This run uses the ASAP7 PDK with modified .lib files. The gates' delay, capacitance and power values were changed, so the results differ from those of the original ASAP7. The other PDK files (.lef, .gds, wire RC) are unchanged.

### src/rtl/colorizer_pal.sv
// rtl/colorizer_pal.sv - two-stage pixel colorizer with double-buffered CPU palette
// Optional macro BLINK_EN: icon layer 0 blinks with a half-period of BLINK_FRAMES frames.
module colorizer_pal #(
    parameter int COLOR_W      = 12,
    parameter int WORLD_W      = 2,
    parameter int NUM_ICONS    = 2,
    parameter int BLINK_FRAMES = 16
) (
    input  logic                           clk,
    input  logic                           reset,
    input  logic [WORLD_W-1:0]             world_in,
    input  logic [NUM_ICONS*COLOR_W-1:0]   icon_in,
    input  logic                           enable_video,
    input  logic                           frame_tick,
    input  logic                           pal_wr_en,
    input  logic [WORLD_W-1:0]             pal_wr_addr,
    input  logic [COLOR_W-1:0]             pal_wr_data,
    output logic                           pal_wr_ack,
    output logic [COLOR_W-1:0]             draw_color,
    output logic                           draw_valid
);

    localparam int DEPTH = 2**WORLD_W;
    localparam int THIRD = COLOR_W / 3;

    // Colour layout is {red, grn, blu}, each THIRD bits wide.
    function automatic logic [COLOR_W-1:0] f_reset_color(input int idx);
        logic [COLOR_W-1:0] v;
        v = '0;
        case (idx)
            0:       v = '1;
            2:       v[THIRD +: THIRD] = '1;
            3:       v[2*THIRD +: THIRD] = '1;
            default: v = '0;
        endcase
        return v;
    endfunction

    logic [COLOR_W-1:0]           r_shadow [DEPTH];
    logic [COLOR_W-1:0]           r_active [DEPTH];
    logic                         r_wr_ack;

    logic [WORLD_W-1:0]           r_s1_world;
    logic [NUM_ICONS*COLOR_W-1:0] r_s1_icon;
    logic                         r_s1_en;

    logic [COLOR_W-1:0]           r_draw_color;
    logic                         r_draw_valid;

    logic [COLOR_W-1:0]           w_color;
    logic [COLOR_W-1:0]           w_icon;
    logic                         w_hit;
    logic                         w_blink_off;

    always_ff @(posedge clk or posedge reset) begin
        if (reset) begin
            for (int i = 0; i < DEPTH; i++) begin
                r_shadow[i] <= f_reset_color(i);
            end
            r_wr_ack <= 1'b0;
        end else begin
            if (pal_wr_en) begin
                r_shadow[pal_wr_addr] <= pal_wr_data;
            end
            r_wr_ack <= pal_wr_en;
        end
    end

    // Non-blocking copy: a write on the same edge as frame_tick is not committed.
    always_ff @(posedge clk or posedge reset) begin
        if (reset) begin
            for (int i = 0; i < DEPTH; i++) begin
                r_active[i] <= f_reset_color(i);
            end
        end else if (frame_tick) begin
            for (int i = 0; i < DEPTH; i++) begin
                r_active[i] <= r_shadow[i];
            end
        end
    end

`ifdef BLINK_EN
    localparam int CNT_W = $clog2(2*BLINK_FRAMES);
    localparam logic [CNT_W-1:0] CNT_LAST = CNT_W'(2*BLINK_FRAMES - 1);
    localparam logic [CNT_W-1:0] CNT_HALF = CNT_W'(BLINK_FRAMES);

    logic [CNT_W-1:0] r_frame_cnt;

    always_ff @(posedge clk or posedge reset) begin
        if (reset) begin
            r_frame_cnt <= '0;
        end else if (frame_tick) begin
            r_frame_cnt <= (r_frame_cnt == CNT_LAST) ? '0 : r_frame_cnt + 1'b1;
        end
    end

    assign w_blink_off = (r_frame_cnt >= CNT_HALF);
`else
    assign w_blink_off = 1'b0;
`endif

    always_ff @(posedge clk or posedge reset) begin
        if (reset) begin
            r_s1_world <= '0;
            r_s1_icon  <= '0;
            r_s1_en    <= 1'b0;
        end else begin
            r_s1_world <= world_in;
            r_s1_icon  <= icon_in;
            r_s1_en    <= enable_video;
        end
    end

    // Lowest-index opaque icon wins; otherwise the world code picks a palette entry.
    always_comb begin
        w_color = '0;
        w_icon  = '0;
        w_hit   = 1'b0;
        if (r_s1_en) begin
            for (int k = 0; k < NUM_ICONS; k++) begin
                w_icon = r_s1_icon[k*COLOR_W +: COLOR_W];
                if (!w_hit && (w_icon != '0) && !((k == 0) && w_blink_off)) begin
                    w_color = w_icon;
                    w_hit   = 1'b1;
                end
            end
            if (!w_hit) begin
                w_color = r_active[r_s1_world];
            end
        end
    end

    always_ff @(posedge clk or posedge reset) begin
        if (reset) begin
            r_draw_color <= '0;
            r_draw_valid <= 1'b0;
        end else begin
            r_draw_color <= w_color;
            r_draw_valid <= r_s1_en;
        end
    end

    assign draw_color = r_draw_color;
    assign draw_valid = r_draw_valid;
    assign pal_wr_ack = r_wr_ack;

endmodule

### config.mk
export PLATFORM = asap7
export DESIGN_NAME = colorizer_pal
export DESIGN_NICKNAME = d
export VERILOG_FILES = /design/src/rtl/colorizer_pal.sv
export SDC_FILE = /design/constraint.sdc
export NUM_CORES = 1
export LEC_CHECK = 0
export CAP_MARGIN = 10
export CORE_MARGIN = 1.5
export CORE_UTILIZATION = 50
export CORNER = TC
export DETAILED_ROUTE_END_ITERATION = 10
export DONT_BUFFER_PORTS = 1
export PLACE_DENSITY = 0.68
export SETUP_SLACK_MARGIN = 20.0
export SYNTH_ARGS = -nofsm -noshare
export SYNTH_HDL_FRONTEND = slang
export SYNTH_SLANG_ARGS = --single-unit
export TC_NLDM_LIB_FILES = /design/modified/asap7sc7p5t_AO_RVT_TT_nldm_211120.lib /design/modified/asap7sc7p5t_INVBUF_RVT_TT_nldm_220122.lib /design/modified/asap7sc7p5t_OA_RVT_TT_nldm_211120.lib /design/modified/asap7sc7p5t_SIMPLE_RVT_TT_nldm_211120.lib /design/modified/asap7sc7p5t_SEQ_RVT_TT_nldm_220123.lib
### constraint.sdc
# times in ps, capacitances in fF
create_clock -name clk -period 840 [get_ports clk]
set_clock_uncertainty 15 [all_clocks]
set_input_delay 168 -clock clk [delete_from_list [all_inputs] [get_ports clk]]
set_output_delay 168 -clock clk [all_outputs]
set_load 1 [all_outputs]
### asap7_excerpts/config.mk
# Some lines of asap7/config.mk
# A value set with ?= is a default, which the design's own settings replace.
export DONT_USE_CELLS          = *x1p*_ASAP7* *xp*_ASAP7*
export DONT_USE_CELLS          += SDF* ICG*
export PLACE_DENSITY ?= 0.60
export MIN_ROUTING_LAYER       ?= M2
export MIN_CLK_ROUTING_LAYER   ?= M4
export MAX_ROUTING_LAYER       ?= M7
### asap7_excerpts/tech.lef
# Some lines of asap7/lef/asap7_tech_1x_201209.lef
LAYER M2
  TYPE ROUTING ;
  DIRECTION HORIZONTAL ;
  WIDTH 0.018 ;
  PITCH 0.045 0.036 ;
END M2
LAYER M3
  TYPE ROUTING ;
  DIRECTION VERTICAL ;
  PITCH 0.036 ;
  WIDTH 0.018 ;
END M3
LAYER M4
  TYPE ROUTING ;
  DIRECTION HORIZONTAL ;
  PITCH 0.048 ;
  WIDTH 0.024 ;
END M4
LAYER M5
  TYPE ROUTING ;
  DIRECTION VERTICAL ;
  PITCH 0.048 ;
  WIDTH 0.024 ;
END M5
LAYER M6
  TYPE ROUTING ;
  DIRECTION HORIZONTAL ;
  PITCH 0.064 ;
  WIDTH 0.032 ;
END M6
LAYER M7
  TYPE ROUTING ;
  DIRECTION VERTICAL ;
  PITCH 0.064 ;
  WIDTH 0.032 ;
  TYPE ROUTING ;
  DIRECTION VERTICAL ;
END M7
# Some lines of asap7/lef/asap7sc7p5t_28_R_1x_220121a.lef
SITE asap7sc7p5t
  CLASS CORE ;
  SIZE 0.054 BY 0.270 ;
END asap7sc7p5t
### asap7_excerpts/setRC.tcl
# Some lines of asap7/setRC.tcl
# kohm/um and fF/um, for estimates until the routed wires are extracted.
set_layer_rc -layer M2 -resistance 4.62311E-02 -capacitance 1.84542E-01
set_layer_rc -layer M3 -resistance 3.63251E-02 -capacitance 1.53955E-01
set_layer_rc -layer M4 -resistance 2.03083E-02 -capacitance 1.89434E-01
set_layer_rc -layer M5 -resistance 1.93005E-02 -capacitance 1.71593E-01
set_layer_rc -layer M6 -resistance 1.18619E-02 -capacitance 1.76146E-01
set_layer_rc -layer M7 -resistance 1.25311E-02 -capacitance 1.47030E-01
set_wire_rc -signal -resistance 3.23151E-02 -capacitance 1.73323E-01
set_wire_rc -clock -resistance 5.13971E-02 -capacitance 1.44549E-01
### asap7_excerpts/modified/cells.lib
/* Modified .lib (not the original ASAP7 values) */
/* Excerpt of the modified library that the flow read. Cells: for some kinds of gate, the type with
   the most total area after synthesis (run 1). Some cells of the worst setup path after layout (run
   1) are included. Some of that path's arcs have their delay table, with only the index points near
   the path's slews and loads. Further tables are examples, with their first few index points only.
   All files have the units and conditions of the first. Other cells, attributes and tables are
   omitted. */
/* /design/modified/asap7sc7p5t_INVBUF_RVT_TT_nldm_220122.lib (modified) */
library (asap7sc7p5t_INVBUF_RVT_TT_nldm_211120) {
  delay_model : table_lookup;
  capacitive_load_unit (1,ff);
  leakage_power_unit : "1pW";
  time_unit : "1ps";
  voltage_unit : "1V";
  nom_voltage : 0.7;
  lu_table_template (delay_template_7x7_x1) {
    variable_1 : input_net_transition;
    variable_2 : total_output_net_capacitance;
  }
  cell (BUFx2_ASAP7_75t_R) {
    area : 0.0729;
    leakage_power () {
      value : 75.0343;
    }
    pin (Y) {
      direction : output;
      function : "A";
      max_capacitance : 92.16;
      timing () {
        related_pin : "A";
        timing_sense : positive_unate;
        timing_type : combinational;
        cell_rise (delay_template_7x7_x1) {
          index_1 ("5, 10, 20");
          index_2 ("1.44, 2.88");
          values ( \
            "17.6533, 21.1095", \
            "19.5063, 22.89", \
            "22.8739, 26.2805" \
          );
        }
      }
    }
    pin (A) {
      direction : input;
      capacitance : 0.475508;
    }
  }
  cell (INVx1_ASAP7_75t_R) {
    area : 0.04374;
    leakage_power () {
      value : 34.788;
    }
    pin (Y) {
      direction : output;
      function : "!A";
      max_capacitance : 46.08;
      timing () {
        related_pin : "A";
        timing_sense : negative_unate;
        timing_type : combinational;
        cell_rise (delay_template_7x7_x1) {
          index_1 ("10, 20");
          index_2 ("0.72, 1.44, 2.88");
          values ( \
            "8.0904, 10.8028, 16.101", \
            "10.7817, 14.1998, 19.6831" \
          );
        }
      }
    }
    pin (A) {
      direction : input;
      capacitance : 0.533138;
    }
  }
}
/* /design/modified/asap7sc7p5t_OA_RVT_TT_nldm_211120.lib (modified) */
library (asap7sc7p5t_OA_RVT_TT_nldm_211120) {
  lu_table_template (delay_template_7x7_x1) {
    variable_1 : input_net_transition;
    variable_2 : total_output_net_capacitance;
  }
  power_lut_template (power_template_7x7_x1) {
    variable_1 : input_transition_time;
    variable_2 : total_output_net_capacitance;
  }
  cell (OA21x2_ASAP7_75t_R) {
    area : 0.10206;
    leakage_power () {
      value : 85.3546;
    }
    pin (Y) {
      direction : output;
      function : "(A1 * B) + (A2 * B)";
      max_capacitance : 92.16;
      timing () {
        related_pin : "A1";
        timing_sense : positive_unate;
        timing_type : combinational;
        cell_rise (delay_template_7x7_x1) {
          index_1 ("5, 10, 20");
          index_2 ("1.44, 2.88");
          values ( \
            "13.883, 16.3104", \
            "14.8841, 17.3098", \
            "17.0628, 19.4517" \
          );
        }
      }
      internal_power () {
        related_pin : "B";
        when : "(!A1 * A2)";
        rise_power (power_template_7x7_x1) {
          index_1 ("5, 10, 20");
          index_2 ("1.44, 2.88");
          values ( \
            "0.272895, 0.286082", \
            "0.267077, 0.279867", \
            "0.260502, 0.266424" \
          );
        }
      }
    }
    pin (A1) {
      direction : input;
      capacitance : 0.427107;
    }
    pin (A2) {
      direction : input;
      capacitance : 0.450366;
    }
    pin (B) {
      direction : input;
      capacitance : 0.440944;
    }
  }
}
/* /design/modified/asap7sc7p5t_SIMPLE_RVT_TT_nldm_211120.lib (modified) */
library (asap7sc7p5t_SIMPLE_RVT_TT_nldm_211120) {
  lu_table_template (delay_template_7x7_x1) {
    variable_1 : input_net_transition;
    variable_2 : total_output_net_capacitance;
  }
  power_lut_template (power_template_7x7_x1) {
    variable_1 : input_transition_time;
    variable_2 : total_output_net_capacitance;
  }
  cell (AND4x1_ASAP7_75t_R) {
    area : 0.10206;
    leakage_power () {
      value : 43.3001;
    }
    pin (Y) {
      direction : output;
      function : "(A * B * C * D)";
      max_capacitance : 46.08;
      timing () {
        related_pin : "A";
        timing_sense : positive_unate;
        timing_type : combinational;
        cell_rise (delay_template_7x7_x1) {
          index_1 ("5, 10, 20");
          index_2 ("0.72, 1.44");
          values ( \
            "25.3596, 29.3316", \
            "26.4465, 30.4525", \
            "28.9627, 32.9306" \
          );
        }
      }
    }
    pin (A) {
      direction : input;
      capacitance : 0.440019;
    }
    pin (B) {
      direction : input;
      capacitance : 0.408866;
    }
    pin (C) {
      direction : input;
      capacitance : 0.406485;
    }
    pin (D) {
      direction : input;
      capacitance : 0.420156;
    }
  }
  cell (NAND2x1_ASAP7_75t_R) {
    area : 0.08748;
    leakage_power () {
      value : 56.566;
    }
    pin (Y) {
      direction : output;
      function : "(!A) + (!B)";
      max_capacitance : 46.08;
      timing () {
        related_pin : "A";
        timing_sense : negative_unate;
        timing_type : combinational;
        cell_rise (delay_template_7x7_x1) {
          index_1 ("5, 10, 20");
          index_2 ("0.72, 1.44, 2.88");
          values ( \
            "8.82053, 11.3401, 16.2544", \
            "10.2786, 12.8809, 17.7788", \
            "13.3881, 15.9413, 20.8999" \
          );
        }
      }
      internal_power () {
        related_pin : "B";
        rise_power (power_template_7x7_x1) {
          index_1 ("5, 10, 20");
          index_2 ("0.72, 1.44, 2.88");
          values ( \
            "0.24043, 0.249994, 0.25774", \
            "0.230971, 0.238464, 0.247132", \
            "0.221614, 0.227316, 0.235952" \
          );
        }
      }
    }
    pin (A) {
      direction : input;
      capacitance : 0.693128;
    }
    pin (B) {
      direction : input;
      capacitance : 0.693232;
    }
  }
  cell (OR3x2_ASAP7_75t_R) {
    area : 0.10206;
    leakage_power () {
      value : 63.6598;
    }
    pin (Y) {
      direction : output;
      function : "(A) + (B) + (C)";
      max_capacitance : 92.16;
      timing () {
        related_pin : "A";
        timing_sense : positive_unate;
        timing_type : combinational;
        cell_rise (delay_template_7x7_x1) {
          index_1 ("5, 10");
          index_2 ("1.44, 2.88, 5.76");
          values ( \
            "18.4092, 22.3052, 29.4608", \
            "20.5265, 24.4146, 31.5725" \
          );
        }
      }
    }
    pin (A) {
      direction : input;
      capacitance : 0.555972;
    }
    pin (B) {
      direction : input;
      capacitance : 0.518045;
    }
    pin (C) {
      direction : input;
      capacitance : 0.545642;
    }
  }
  cell (TIEHIx1_ASAP7_75t_R) {
    area : 0.04374;
    leakage_power () {
      value : 0.710235;
    }
    pin (H) {
      direction : output;
      function : "1";
    }
  }
}
/* /design/modified/asap7sc7p5t_SEQ_RVT_TT_nldm_220123.lib (modified) */
library (asap7sc7p5t_SEQ_RVT_TT_nldm_220123) {
  lu_table_template (delay_template_7x7) {
    variable_1 : input_net_transition;
    variable_2 : total_output_net_capacitance;
  }
  power_lut_template (passive_power_template_7x1) {
    variable_1 : input_transition_time;
  }
  cell (DFFASRHQNx1_ASAP7_75t_R) {
    area : 0.37908;
    leakage_power () {
      value : 199.103;
    }
    pin (QN) {
      direction : output;
      function : "IQN";
      max_capacitance : 46.08;
      timing () {
        related_pin : "CLK";
        timing_sense : non_unate;
        timing_type : rising_edge;
        cell_fall (delay_template_7x7) {
          index_1 ("5, 10, 20");
          index_2 ("0.72, 1.44");
          values ( \
            "49.7005, 55.2263", \
            "51.3264, 56.865", \
            "54.5159, 60.0561" \
          );
        }
      }
    }
    pin (CLK) {
      direction : input;
      capacitance : 0.402722;
      internal_power () {
        when : "(!D * !RESETN * !SETN * !QN)";
        rise_power (passive_power_template_7x1) {
          index_1 ("5, 10");
          values ( \
            "0.333767, 0.330135" \
          );
        }
      }
    }
    pin (D) {
      direction : input;
      capacitance : 0.488661;
    }
    pin (RESETN) {
      direction : input;
      capacitance : 0.643617;
    }
    pin (SETN) {
      direction : input;
      capacitance : 0.939122;
    }
    ff (IQN,IQNN) {
      clear : "!SETN";
      clocked_on : "CLK";
      next_state : "!D";
      preset : "!RESETN";
    }
  }
}
The following results are with the modified .lib, not the original.
# Use of the excerpt's cells after synthesis (run 1)
synth_cell_usage:
  columns: ["lib_cell", "n", "total_area_um2"]
  rows:
  - ["DFFASRHQNx1", 137, 51.934]
  - ["OA21x2", 108, 11.022]
  - ["NAND2x1", 120, 10.498]
  - ["INVx1", 66, 2.887]
  - ["BUFx2", 19, 1.385]
  - ["AND4x1", 6, 0.612]
  - ["OR3x2", 4, 0.408]
  - ["TIEHIx1", 1, 0.044]
  - ["other types (9)", 64, 7.392]
  - ["total", 525, 86.182]

# Worst setup path after layout (run 1), arc by arc
# Extracted parasitics: loads include the wires, and delays are computed at the effective capacitance, not at the whole load.
layout_path_start:
  path_kind: "reg-to-output"
  launch_clock_arrival_ps: 80.8
layout_path_arcs:
  columns: ["lib_cell", "arc", "edges", "input_wire_delay_ps", "input_transition_ps", "load_fF", "arc_delay_ps", "t_out_ps"]
  rows:
  - ["DFFASRHQNx1", "CLK->QN", "rise->fall", 0.0, 13.8, 0.74, 52.7, 133.5]
  - ["INVx1", "A->Y", "fall->rise", 0.1, 19.9, 1.25, 13.2, 146.8]
layout_path_end:
  arrival_time_ps: 146.9
  required_ps: 657.0
  setup_slack_ps: 510.1

The following results are with the modified .lib, not the original.
==> flow_summary_export.csv, run 1 <==
group,metric,value,unit
pwr,vdd_drop_max,1.77,mV
clock_tree,cts_resized,0,
finish,diodes,0,
clock_tree,post-cts-setup-buffers,0,
critical_path,crit_type,"flip-flop to output port",
die,pin_count,59,
drt,first_iter_violations,127,
pwr,power.leakage,36.1,nW
die,dieArea,260,µm²
global_routing,grt_pass1_wl,2240,µm
pwr,p_int,0.000455,W
pwr,p_sw_share,18.5,%
critical_path,critical_path.max_stage_delay,53,ps
yosys,ys_ff_latch,137,
yosys,synth_fa_ha_area_share,0,%
pwr,seq_power_share,46.9,%
yosys,yosys.area_share.simple,13.9,%
clock_tree,cts_hold_buf,0,
finish,mostFrequentLayoutCells,"DFFASRHQNx1 (137), TIEHIx1 (137), NAND2x1 (120)",
critical_path,arrival,147,ps
placed_design,hpwl,934,µm
finish,seqCellArea,51.9,µm²
global_routing,grt_util_all_layers,6.88,%
yosys,synth_compound_area_share,19.3,%
critical_path,r2r_cells,4,
yosys,synth_top_cell_area_share,60.3,%
critical_path,end_kind,"output port",
clock_tree,clock_tree.root_cell,"BUFx4",
hold_path,hp-start,"r_shadow[38]",
timing,maxSlewHeadroom,31.4,%
yosys,yosysSeqAreaShare,60.3,%
hold_path,hold_path_class,"flip-flop to flip-flop",
drt,routed_via_density,6.41,
yosys,syn_area,86.2,µm²
global_routing,grt_max_degree,97,
timing,setup_violations,0,
placed_design,gp_congestion,0.560,
job,maxCapViolCount,0,
die,start_util,50.9,%
clock_tree,clk_latency,82,ps
timing,grt_setup_unrepaired,"no",
critical_path,crit_fanout,1,
outcome,status,"completed",
finish,layout-drive-gt1-share,27.9,%
timing,min_period,330,ps
pwr,powerDensity,5730,nW/µm²
placed_design,io_buffers,0,
critical_path,required,657,ps
hold_path,min_to,"r_active[38]",
finish,fin_nets,697,
pwr,clkPwrFrac,39.2,%
clock_tree,path_clk_slew,15,ps
critical_path,path_delay_family,"flip-flops",
critical_path,cp-start-kind,"flip-flop",
yosys,yosys_warnings,1,
yosys,synth_xor_area_share,0,%
die,rows,48,
drt,route.detailed.drc,0,
drt,first_pass_iters,3,
clock_tree,tritoncts,"done",
global_routing,globalRoute.busiestLayer,"M2",
clock_tree,cts_buffers,17,
finish,utilization,57.5,%
die,core_area,169,µm²
hold_path,holdPathStages,2,
pwr,power_frac_comb,13.9,%
pwr,power.switching,0.000103,W
timing,worst_pin_slew,220,ps
yosys,synthCells,525,
global_routing,grt_pass1_vias,4319,
timing,fin_setup_tns,0,ps
clock_tree,clock_sink_count,137,
yosys,yosys-top-cells-area,"DFFASRHQNx1 (60%), OA21x2 (13%), NAND2x1 (12%), OA211x2 (4.9%), INVx1 (3.3%)",
critical_path,reg2reg_to,"draw_color[2]",
critical_path,critPathBufInv,1,
yosys,avgSynthCellArea,0.164,µm²
finish,fill_cells,902,
yosys,yosysUniqueCellTypes,17,
clock_tree,clockBufferDepth,2,
finish,area_delta_synth_final,13.1,%
global_routing,grt_use_m3,12.6,%
global_routing,grtUsagem4,2.93,%
timing,post-route-period-util,39.3,%
drt,via_count,4875,
die,die_y,16.1,µm
finish,multi_input_area,28.6,µm²
critical_path,cp_slowest_cell,"DFFASRHQNx1",
timing,slew_violations,0,
critical_path,cp.depth,1,
yosys,synth_top_area_cell,"DFFASRHQNx1",
drt,wl,1430,µm
yosys,synth_comb_area_leader,"compound AO/OA/AOI/OAI gates",
clock_tree,cts_max_level,4,
global_routing,grt.overflow.total,0,
drt,ant_nets,0,
drt,routedWlPerCell,1.88,µm
timing,max_freq,3030,MHz
timing,hold_violations,0,
global_routing,grtUsagem2,16.1,%
critical_path,r2r_start,"r_s1_world[0]",
critical_path,regToRegSetupSlack,602,ps
die,die_w,16.1,µm
critical_path,path_cells,"INVx1",
[area by class of cell]
cell class                 instances  share of cell area, %
timing repair buffer               2                  0.239
clock buffer                      25                   4.53
tie                              137                   6.15
inverter                          68                   3.11
multi-input combinational        289                   29.3
tap                               96                   2.87
clock inverter                     6                  0.464
sequential                       137                   53.3
[sequential cells by signal, summed over array words and instances, names as in the netlist]
name	count
draw_color	12
draw_valid	1
pal_wr_ack	1
r_active	48
r_s1_en	1
r_s1_icon	24
r_s1_world	2
r_shadow	48
[power groups by stage]
stage / logic, W / clock network (W) / registers, W
3_3_place_gp: 0.0000768 / 0 / 0.000266
2_1_floorplan: 0.0000776 / 0 / 0.000265
6_report: 0.0000777 / 0.000219 / 0.000262
4_1_cts: 0.0000778 / 0.000221 / 0.000262
5_1_grt: 0.0000819 / 0.000228 / 0.000263
3_5_place_dp: 0.0000775 / 0 / 0.000266
[worst max-delay path by stage]
stage	start	endpoint	slack (ps)
2_1_floorplan	reset	r_active[10]	186
3_3_place_gp	reset	r_shadow[11]	473
3_5_place_dp	reset	r_shadow[16]	470
4_1_cts	pal_wr_ack	pal_wr_ack	506
5_1_grt	draw_color[3]	draw_color[3]	501
6_report	draw_color[6]	draw_color[6]	510
[metal layers]
| layer | up-vias | wire length (µm) |
|---|---|---|
| M1 | 1814 | - |
| M2 | 2784 | 567 |
| M3 | 243 | 666 |
| M4 | 34 | 148 |
| M5 | 0 | 42 |
| M6 | 0 | 0 |
| M7 | - | 0 |
[cell families after synthesis]
family,after synthesis
AOI/OAI and AO/OA,156
buffers and inverters,98
DFF,137
other,1
and+or+nand+nor,133
[synth_stat cells]
cell         instances
AND3x1               1
AND3x4               1
AND4x1               6
BUFx2               19
BUFx3                6
BUFx4f               1
BUFx6f               4
DFFASRHQNx1        137
INVx1               66
INVx2                2
NAND2x1            120
NAND3x1              1
OA211x2             36
OA21x2             108
OAI21x1             12
OR3x2                4
TIEHIx1              1
[metrics by stage]
| step | instance area (µm²) | instances | hold slack [ps] | setup slack, ps | total power [W] |
|---|---|---|---|---|---|
| 3_3_place_gp | 92.6 | 729 | 42.0 | 473 | 0.000343 |
| 5_1_grt | 97.5 | 760 | 40.2 | 501 | 0.000573 |
| 3_5_place_dp | 92.6 | 729 | 41.7 | 470 | 0.000344 |
| 2_1_floorplan | 92.1 | 661 | 40.9 | 186 | 0.000343 |
| 4_1_cts | 97.5 | 760 | 39.0 | 506 | 0.000561 |
| 6_report | 97.5 | 760 | 38.0 | 510 | 0.000558 |
Note: power is estimated with default switching activity, not from simulation.
==> inputs of run 2 (changes only) <==
PLACE_DENSITY = 0.7   (was 0.68)
clock period = 260 ps   (was 840 ps; I/O delays follow)
The following results are with the modified .lib, not the original.
==> run 2 against run 1 <==
  * Clock power rose to 3.4 times the previous value
  * Hold slack lost 33 ps
  * Die area did not move
  * Critical path depth stayed put
  * Largest cell class unchanged
  * Critical endpoint is now draw_color[3]
  * Combinational power increased to 4.3 times the previous value
==> flow_summary_export.csv, run 2 (same netlist as run 1, synthesis figures left out) <==
group,metric,value,unit
drt,ant_nets,0,
timing,hold_violations,0,
die,pin_count,59,
global_routing,grt_pass1_vias,5252,
clock_tree,cts_max_level,4,
drt,routedWlPerCell,1.79,µm
pwr,power.leakage,43.4,nW
outcome,status,"completed",
timing,min_period,219,ps
clock_tree,clk_latency,84,ps
finish,area_delta_synth_final,28.5,%
clock_tree,path_clk_slew,16,ps
clock_tree,clock_tree.root_cell,"BUFx4",
global_routing,grt_max_degree,97,
critical_path,arrival,152,ps
finish,layout-drive-gt1-share,42.7,%
die,core_area,169,µm²
critical_path,path_delay_family,"flip-flops",
clock_tree,tritoncts,"done",
die,rows,48,
placed_design,io_buffers,0,
clock_tree,clock_sink_count,137,
placed_design,gp_congestion,0.570,
critical_path,crit_type,"flip-flop to output port",
finish,fin_cells,932,
finish,final_common_cell,"BUFx2",
clock_tree,post-cts-setup-buffers,0,
drt,first_iter_violations,147,
timing,slew_violations,0,
critical_path,end_kind,"output port",
finish,mostFrequentLayoutCells,"BUFx2 (166), DFFASRHQNx1 (137), TIEHIx1 (137)",
timing,max_freq,4560,MHz
timing,fin_setup_tns,0,ps
placed_design,place_inst,734,
job,maxCapViolCount,0,
timing,setup_violations,0,
die,start_util,50.9,%
pwr,vdd_drop_max,5.88,mV
global_routing,grt.overflow.total,0,
drt,via_count,5825,
finish,top_regs,"r_active (48), r_shadow (48), r_s1_icon (24)",
placed_design,hpwl,1050,µm
die,dieArea,260,µm²
critical_path,cp_slowest_cell,"DFFASRHQNx1",
timing,maxSlewHeadroom,62.0,%
critical_path,required,193,ps
drt,wl,1670,µm
die,die_y,16.1,µm
timing,worst_pin_slew,122,ps
clock_tree,cts_buffers,17,
global_routing,grt_pass1_wl,2700,µm
drt,route.detailed.drc,0,
critical_path,cp-start-kind,"flip-flop",
global_routing,grt_util_all_layers,8.05,%
pwr,powerDensity,17500,nW/µm²
critical_path,crit_fanout,1,
critical_path,critPathBufInv,1,
hold_path,hold_path_class,"input pin to flip-flop",
clock_tree,clockBufferDepth,2,
drt,routed_via_density,6.25,
critical_path,critical_path.max_stage_delay,56,ps
die,die_w,16.1,µm
timing,post-route-period-util,84.3,%
finish,diodes,0,
finish,fin_nets,868,
critical_path,path_cells,"INVx1",
drt,first_pass_iters,3,
timing,grt_setup_unrepaired,"no",
## run 2: cell count changes in the layout (fill, tap and decap cells not counted), sizes merged
cell	previous run	this run
BUF	27	197
INV	74	76
## run 2: timing repair
item                                   CTS  global route
hold buffers                           154            12
setup endpoints to repair                0             0
endpoints found under the hold margin  159            12
## run 2: area by class of cell
class                           count  area, µm²
Fill cell                         787       58.6
Inverter                           68       3.03
Multi-Input combinational cell    289       28.6
Clock buffer                       24       4.58
Tap cell                           96       2.80
Tie cell                          137       5.99
Clock inverter                      8      0.685
Timing Repair Buffer              173       13.1
Sequential cell                   137       51.9
## run 2: through the flow
step | hold slack, ps | area (µm²) | power (W) | setup slack [ps] | utilization [%]
3_3_place_gp | 27.2 | 93.3 | 0.00111 | 51.2 | 55.1
6_report | 4.53 | 111 | 0.00194 | 40.7 | 65.4
3_5_place_dp | 27.2 | 93.3 | 0.00112 | 47.5 | 55.1
2_1_floorplan | 27.1 | 92.2 | 0.00110 | 34.6 | -
4_1_cts | -10.1 | 110 | 0.00193 | 39.7 | 64.9
5_1_grt | 0.491 | 111 | 0.00198 | 31.1 | 65.4
## run 2: worst paths after layout
| path | start | end | slack (ps) | cells after the start |
|---|---|---|---|---|
| worst max-delay path | draw_color[3] | draw_color[3] | 41 | 1 |
| worst min-delay path | pal_wr_addr[0] | r_shadow[45] | 5 | 3 |
| worst max register to register | r_s1_icon[22] | draw_color[8] | 44 | 4 |
| worst min register to register | r_shadow[40] | r_active[40] | 39 | 2 |
| max in group asynchronous | reset | r_active[36] | 133 | 4 |
| min in group asynchronous | reset | r_shadow[3] | 5 | 4 |
## run 2: per-layer routing
| metal | routed length, µm | GRT usage [%] | up-vias |
|---|---|---|---|
| M6 | 0 | 0 | 0 |
| M4 | 171 | 2.69 | 36 |
| M1 | - | - | 2157 |
| M7 | 0 | 0 | - |
| M2 | 662 | 19.7 | 3242 |
| M3 | 795 | 15.0 | 390 |
| M5 | 43 | 2.33 | 0 |
## run 2: power breakdown
part / switching [W] / total, W / internal [W]
Combinational: 0.000106 / 0.000332 / 0.000226
Sequential: 0.0000471 / 0.000849 / 0.000801
Clock: 0.000225 / 0.000754 / 0.000529
## run 2: worst reg2reg max path, stage delays in order, from the launching register on
cell and delay [ps]:
DFFASRHQNx1 62, AND4x1 33, AND3x1 48, OA211x2 25, OA21x2 14
==> inputs of run 3 (changes only) <==
PLACE_DENSITY = 0.68   (was 0.7)
clock period = 210 ps   (was 260 ps; I/O delays follow)
The following results are with the modified .lib, not the original.
==> run 3 against run 2 <==
  * Register-to-register slack got worse by 40 ps
  * Total power rose by 32%
  * Hold slack improved by 0.47 ps
  * First-iteration DRC count rose by 22%
  * Utilization rose by 4.9 points
  * Combinational power rose by 42%
  * Sequential share of layout area fell by 3.3 points
  * Clock power rose by 37%
  * Global-route usage rose by 0.45 points
  * Sequential cell count did not move
  * Critical path type unchanged
  * Critical endpoint is now draw_color[2]
  * Largest power group unchanged
==> flow_summary_export.csv, run 3 (same netlist as run 1, synthesis figures left out) <==
group,metric,value,unit
outcome,status,"completed",
timing,grt_setup_unrepaired,"yes",
drt,dr_wl_m3,920,µm
clock_tree,clockBufferDepth,2,
clock_tree,clock_tree.root_cell,"BUFx4",
global_routing,grt_max_degree,97,
timing,maxSlewHeadroom,64.2,%
timing,hold_violations,0,
die,start_util,50.9,%
drt,m2_length,725,µm
global_routing,grt.overflow.total,0,
timing,setup_violations,0,
finish,mostFrequentLayoutCells,"BUFx2 (225), DFFASRHQNx1 (137), TIEHIx1 (137)",
drt,via_count,6315,
clock_tree,tritoncts,"done",
clock_tree,cts_buffers,17,
drt,wl_m4,195,µm
timing,min_period,209,ps
clock_tree,clk_latency,83,ps
clock_tree,path_clk_slew,14,ps
die,die_w,16.1,µm
finish,utilization,70.3,%
pwr,p_sw_share,18.3,%
critical_path,path_cells,"INVx2",
die,die_y,16.1,µm
pwr,power_frac_comb,18.4,%
job,maxCapViolCount,0,
finish,diodes,0,
finish,area_delta_synth_final,38.1,%
timing,worst_pin_slew,114,ps
drt,first_pass_iters,4,
critical_path,cp-start-kind,"flip-flop",
critical_path,arrival,152,ps
finish,fin_nets,951,
critical_path,cp_slowest_cell,"DFFASRHQNx1",
finish,final_common_cell,"BUFx2",
placed_design,gp_congestion,0.623,
pwr,power.switching,0.000467,W
pwr,powerDensity,21500,nW/µm²
critical_path,critical_path.max_stage_delay,59,ps
critical_path,required,153,ps
drt,routedWlPerCell,1.87,µm
global_routing,grt_pass1_vias,5535,
global_routing,grt_util_all_layers,8.50,%
drt,routed_via_density,6.22,
timing,max_freq,4780,MHz
placed_design,hpwl,1070,µm
global_routing,grt_pass1_wl,2860,µm
die,pin_count,59,
timing,whs,4.99,ps
critical_path,critPathBufInv,1,
pwr,p_int,0.00209,W
pwr,vdd_drop_max,9.88,mV
timing,slew_violations,0,
pwr,clkPwrFrac,40.5,%
critical_path,crit_fanout,1,
clock_tree,cts_max_level,4,
drt,wl,1890,µm
drt,route.detailed.drc,0,
drt,ant_nets,0,
clock_tree,clock_sink_count,137,
placed_design,io_buffers,0,
die,core_area,169,µm²
critical_path,end_kind,"output port",
finish,top_regs,"r_active (48), r_shadow (48), r_s1_icon (24)",
drt,first_iter_violations,180,
finish,fill_cells,794,
critical_path,crit_type,"flip-flop to output port",
hold_path,hold_path_class,"input pin to flip-flop",
pwr,seq_power_share,41.1,%
critical_path,cp.depth,1,
hold_path,holdPathStages,5,
timing,post-route-period-util,99.7,%
critical_path,path_delay_family,"flip-flops",
critical_path,r2r_cells,4,
die,rows,48,
pwr,power.leakage,48.9,nW
finish,layout-drive-gt1-share,49.0,%
die,dieArea,260,µm²
==> run 3: what timing repair did <==
item,4_1_cts,5_1_grt
endpoints found under the hold margin,261,31
gates cloned,2,1
setup buffers,15,0
hold buffers,159,64
pin swaps,24,8
setup endpoints to repair,26,26
==> run 3: worst paths after layout <==
| check | startpoint | endpoint | slack, ps |
|---|---|---|---|
| max | draw_color[2] | draw_color[2] | 0.7 |
| min | pal_wr_addr[1] | r_shadow[46] | 5 |
| max reg2reg | r_s1_icon[10] | draw_color[10] | 4 |
| min reg2reg | r_shadow[5] | r_active[5] | 39 |
| max in group asynchronous | reset | r_s1_icon[7] | 65 |
| min in group asynchronous | reset | pal_wr_ack | 12 |
==> run 3: power groups by stage <==
stage / registers (W) / clock network [W] / logic [W]
floorplan: 0.00106 / 0 / 0.000310
global placement: 0.00106 / 0 / 0.000323
detailed placement: 0.00106 / 0 / 0.000326
CTS: 0.00105 / 0.00104 / 0.000438
global route: 0.00105 / 0.00107 / 0.000492
finish: 0.00105 / 0.00103 / 0.000471
==> run 3: through the flow <==
step / setup WS (ps) / TNS (ps) / area, µm² / total power [W] / instances
after floorplan: 15.0 / 0 / 92.2 / 0.00137 / 661
after global placement: 11.8 / 0 / 94.3 / 0.00139 / 742
after detailed placement: 9.40 / 0 / 94.3 / 0.00139 / 742
after CTS: -0.555 / -0.555 / 114 / 0.00252 / 950
after global routing: -9.51 / -66.9 / 119 / 0.00261 / 1015
final: 0.717 / 0 / 119 / 0.00255 / 1015
==> run 3: layout make-up <==
class                   count  area [µm²]  area share [%]
flip-flops and latches    137        51.9            43.6
clock inverters             2       0.160           0.135
well taps                  96        2.80            2.35
multi-input cells         291        29.6            24.9
repair buffers            254        19.9            16.8
tie cells                 137        5.99            5.03
clock buffers              30        5.54            4.65
inverters                  68        3.06            2.57
==> run 3: layer usage <==
metal  global-route usage (%)  vias to the layer above
M5                       2.29                        2
M4                       2.94                       41
M1                          -                     2325
M7                          0                        -
M6                          0                        0
M2                       21.3                     3555
M3                       15.5                      392
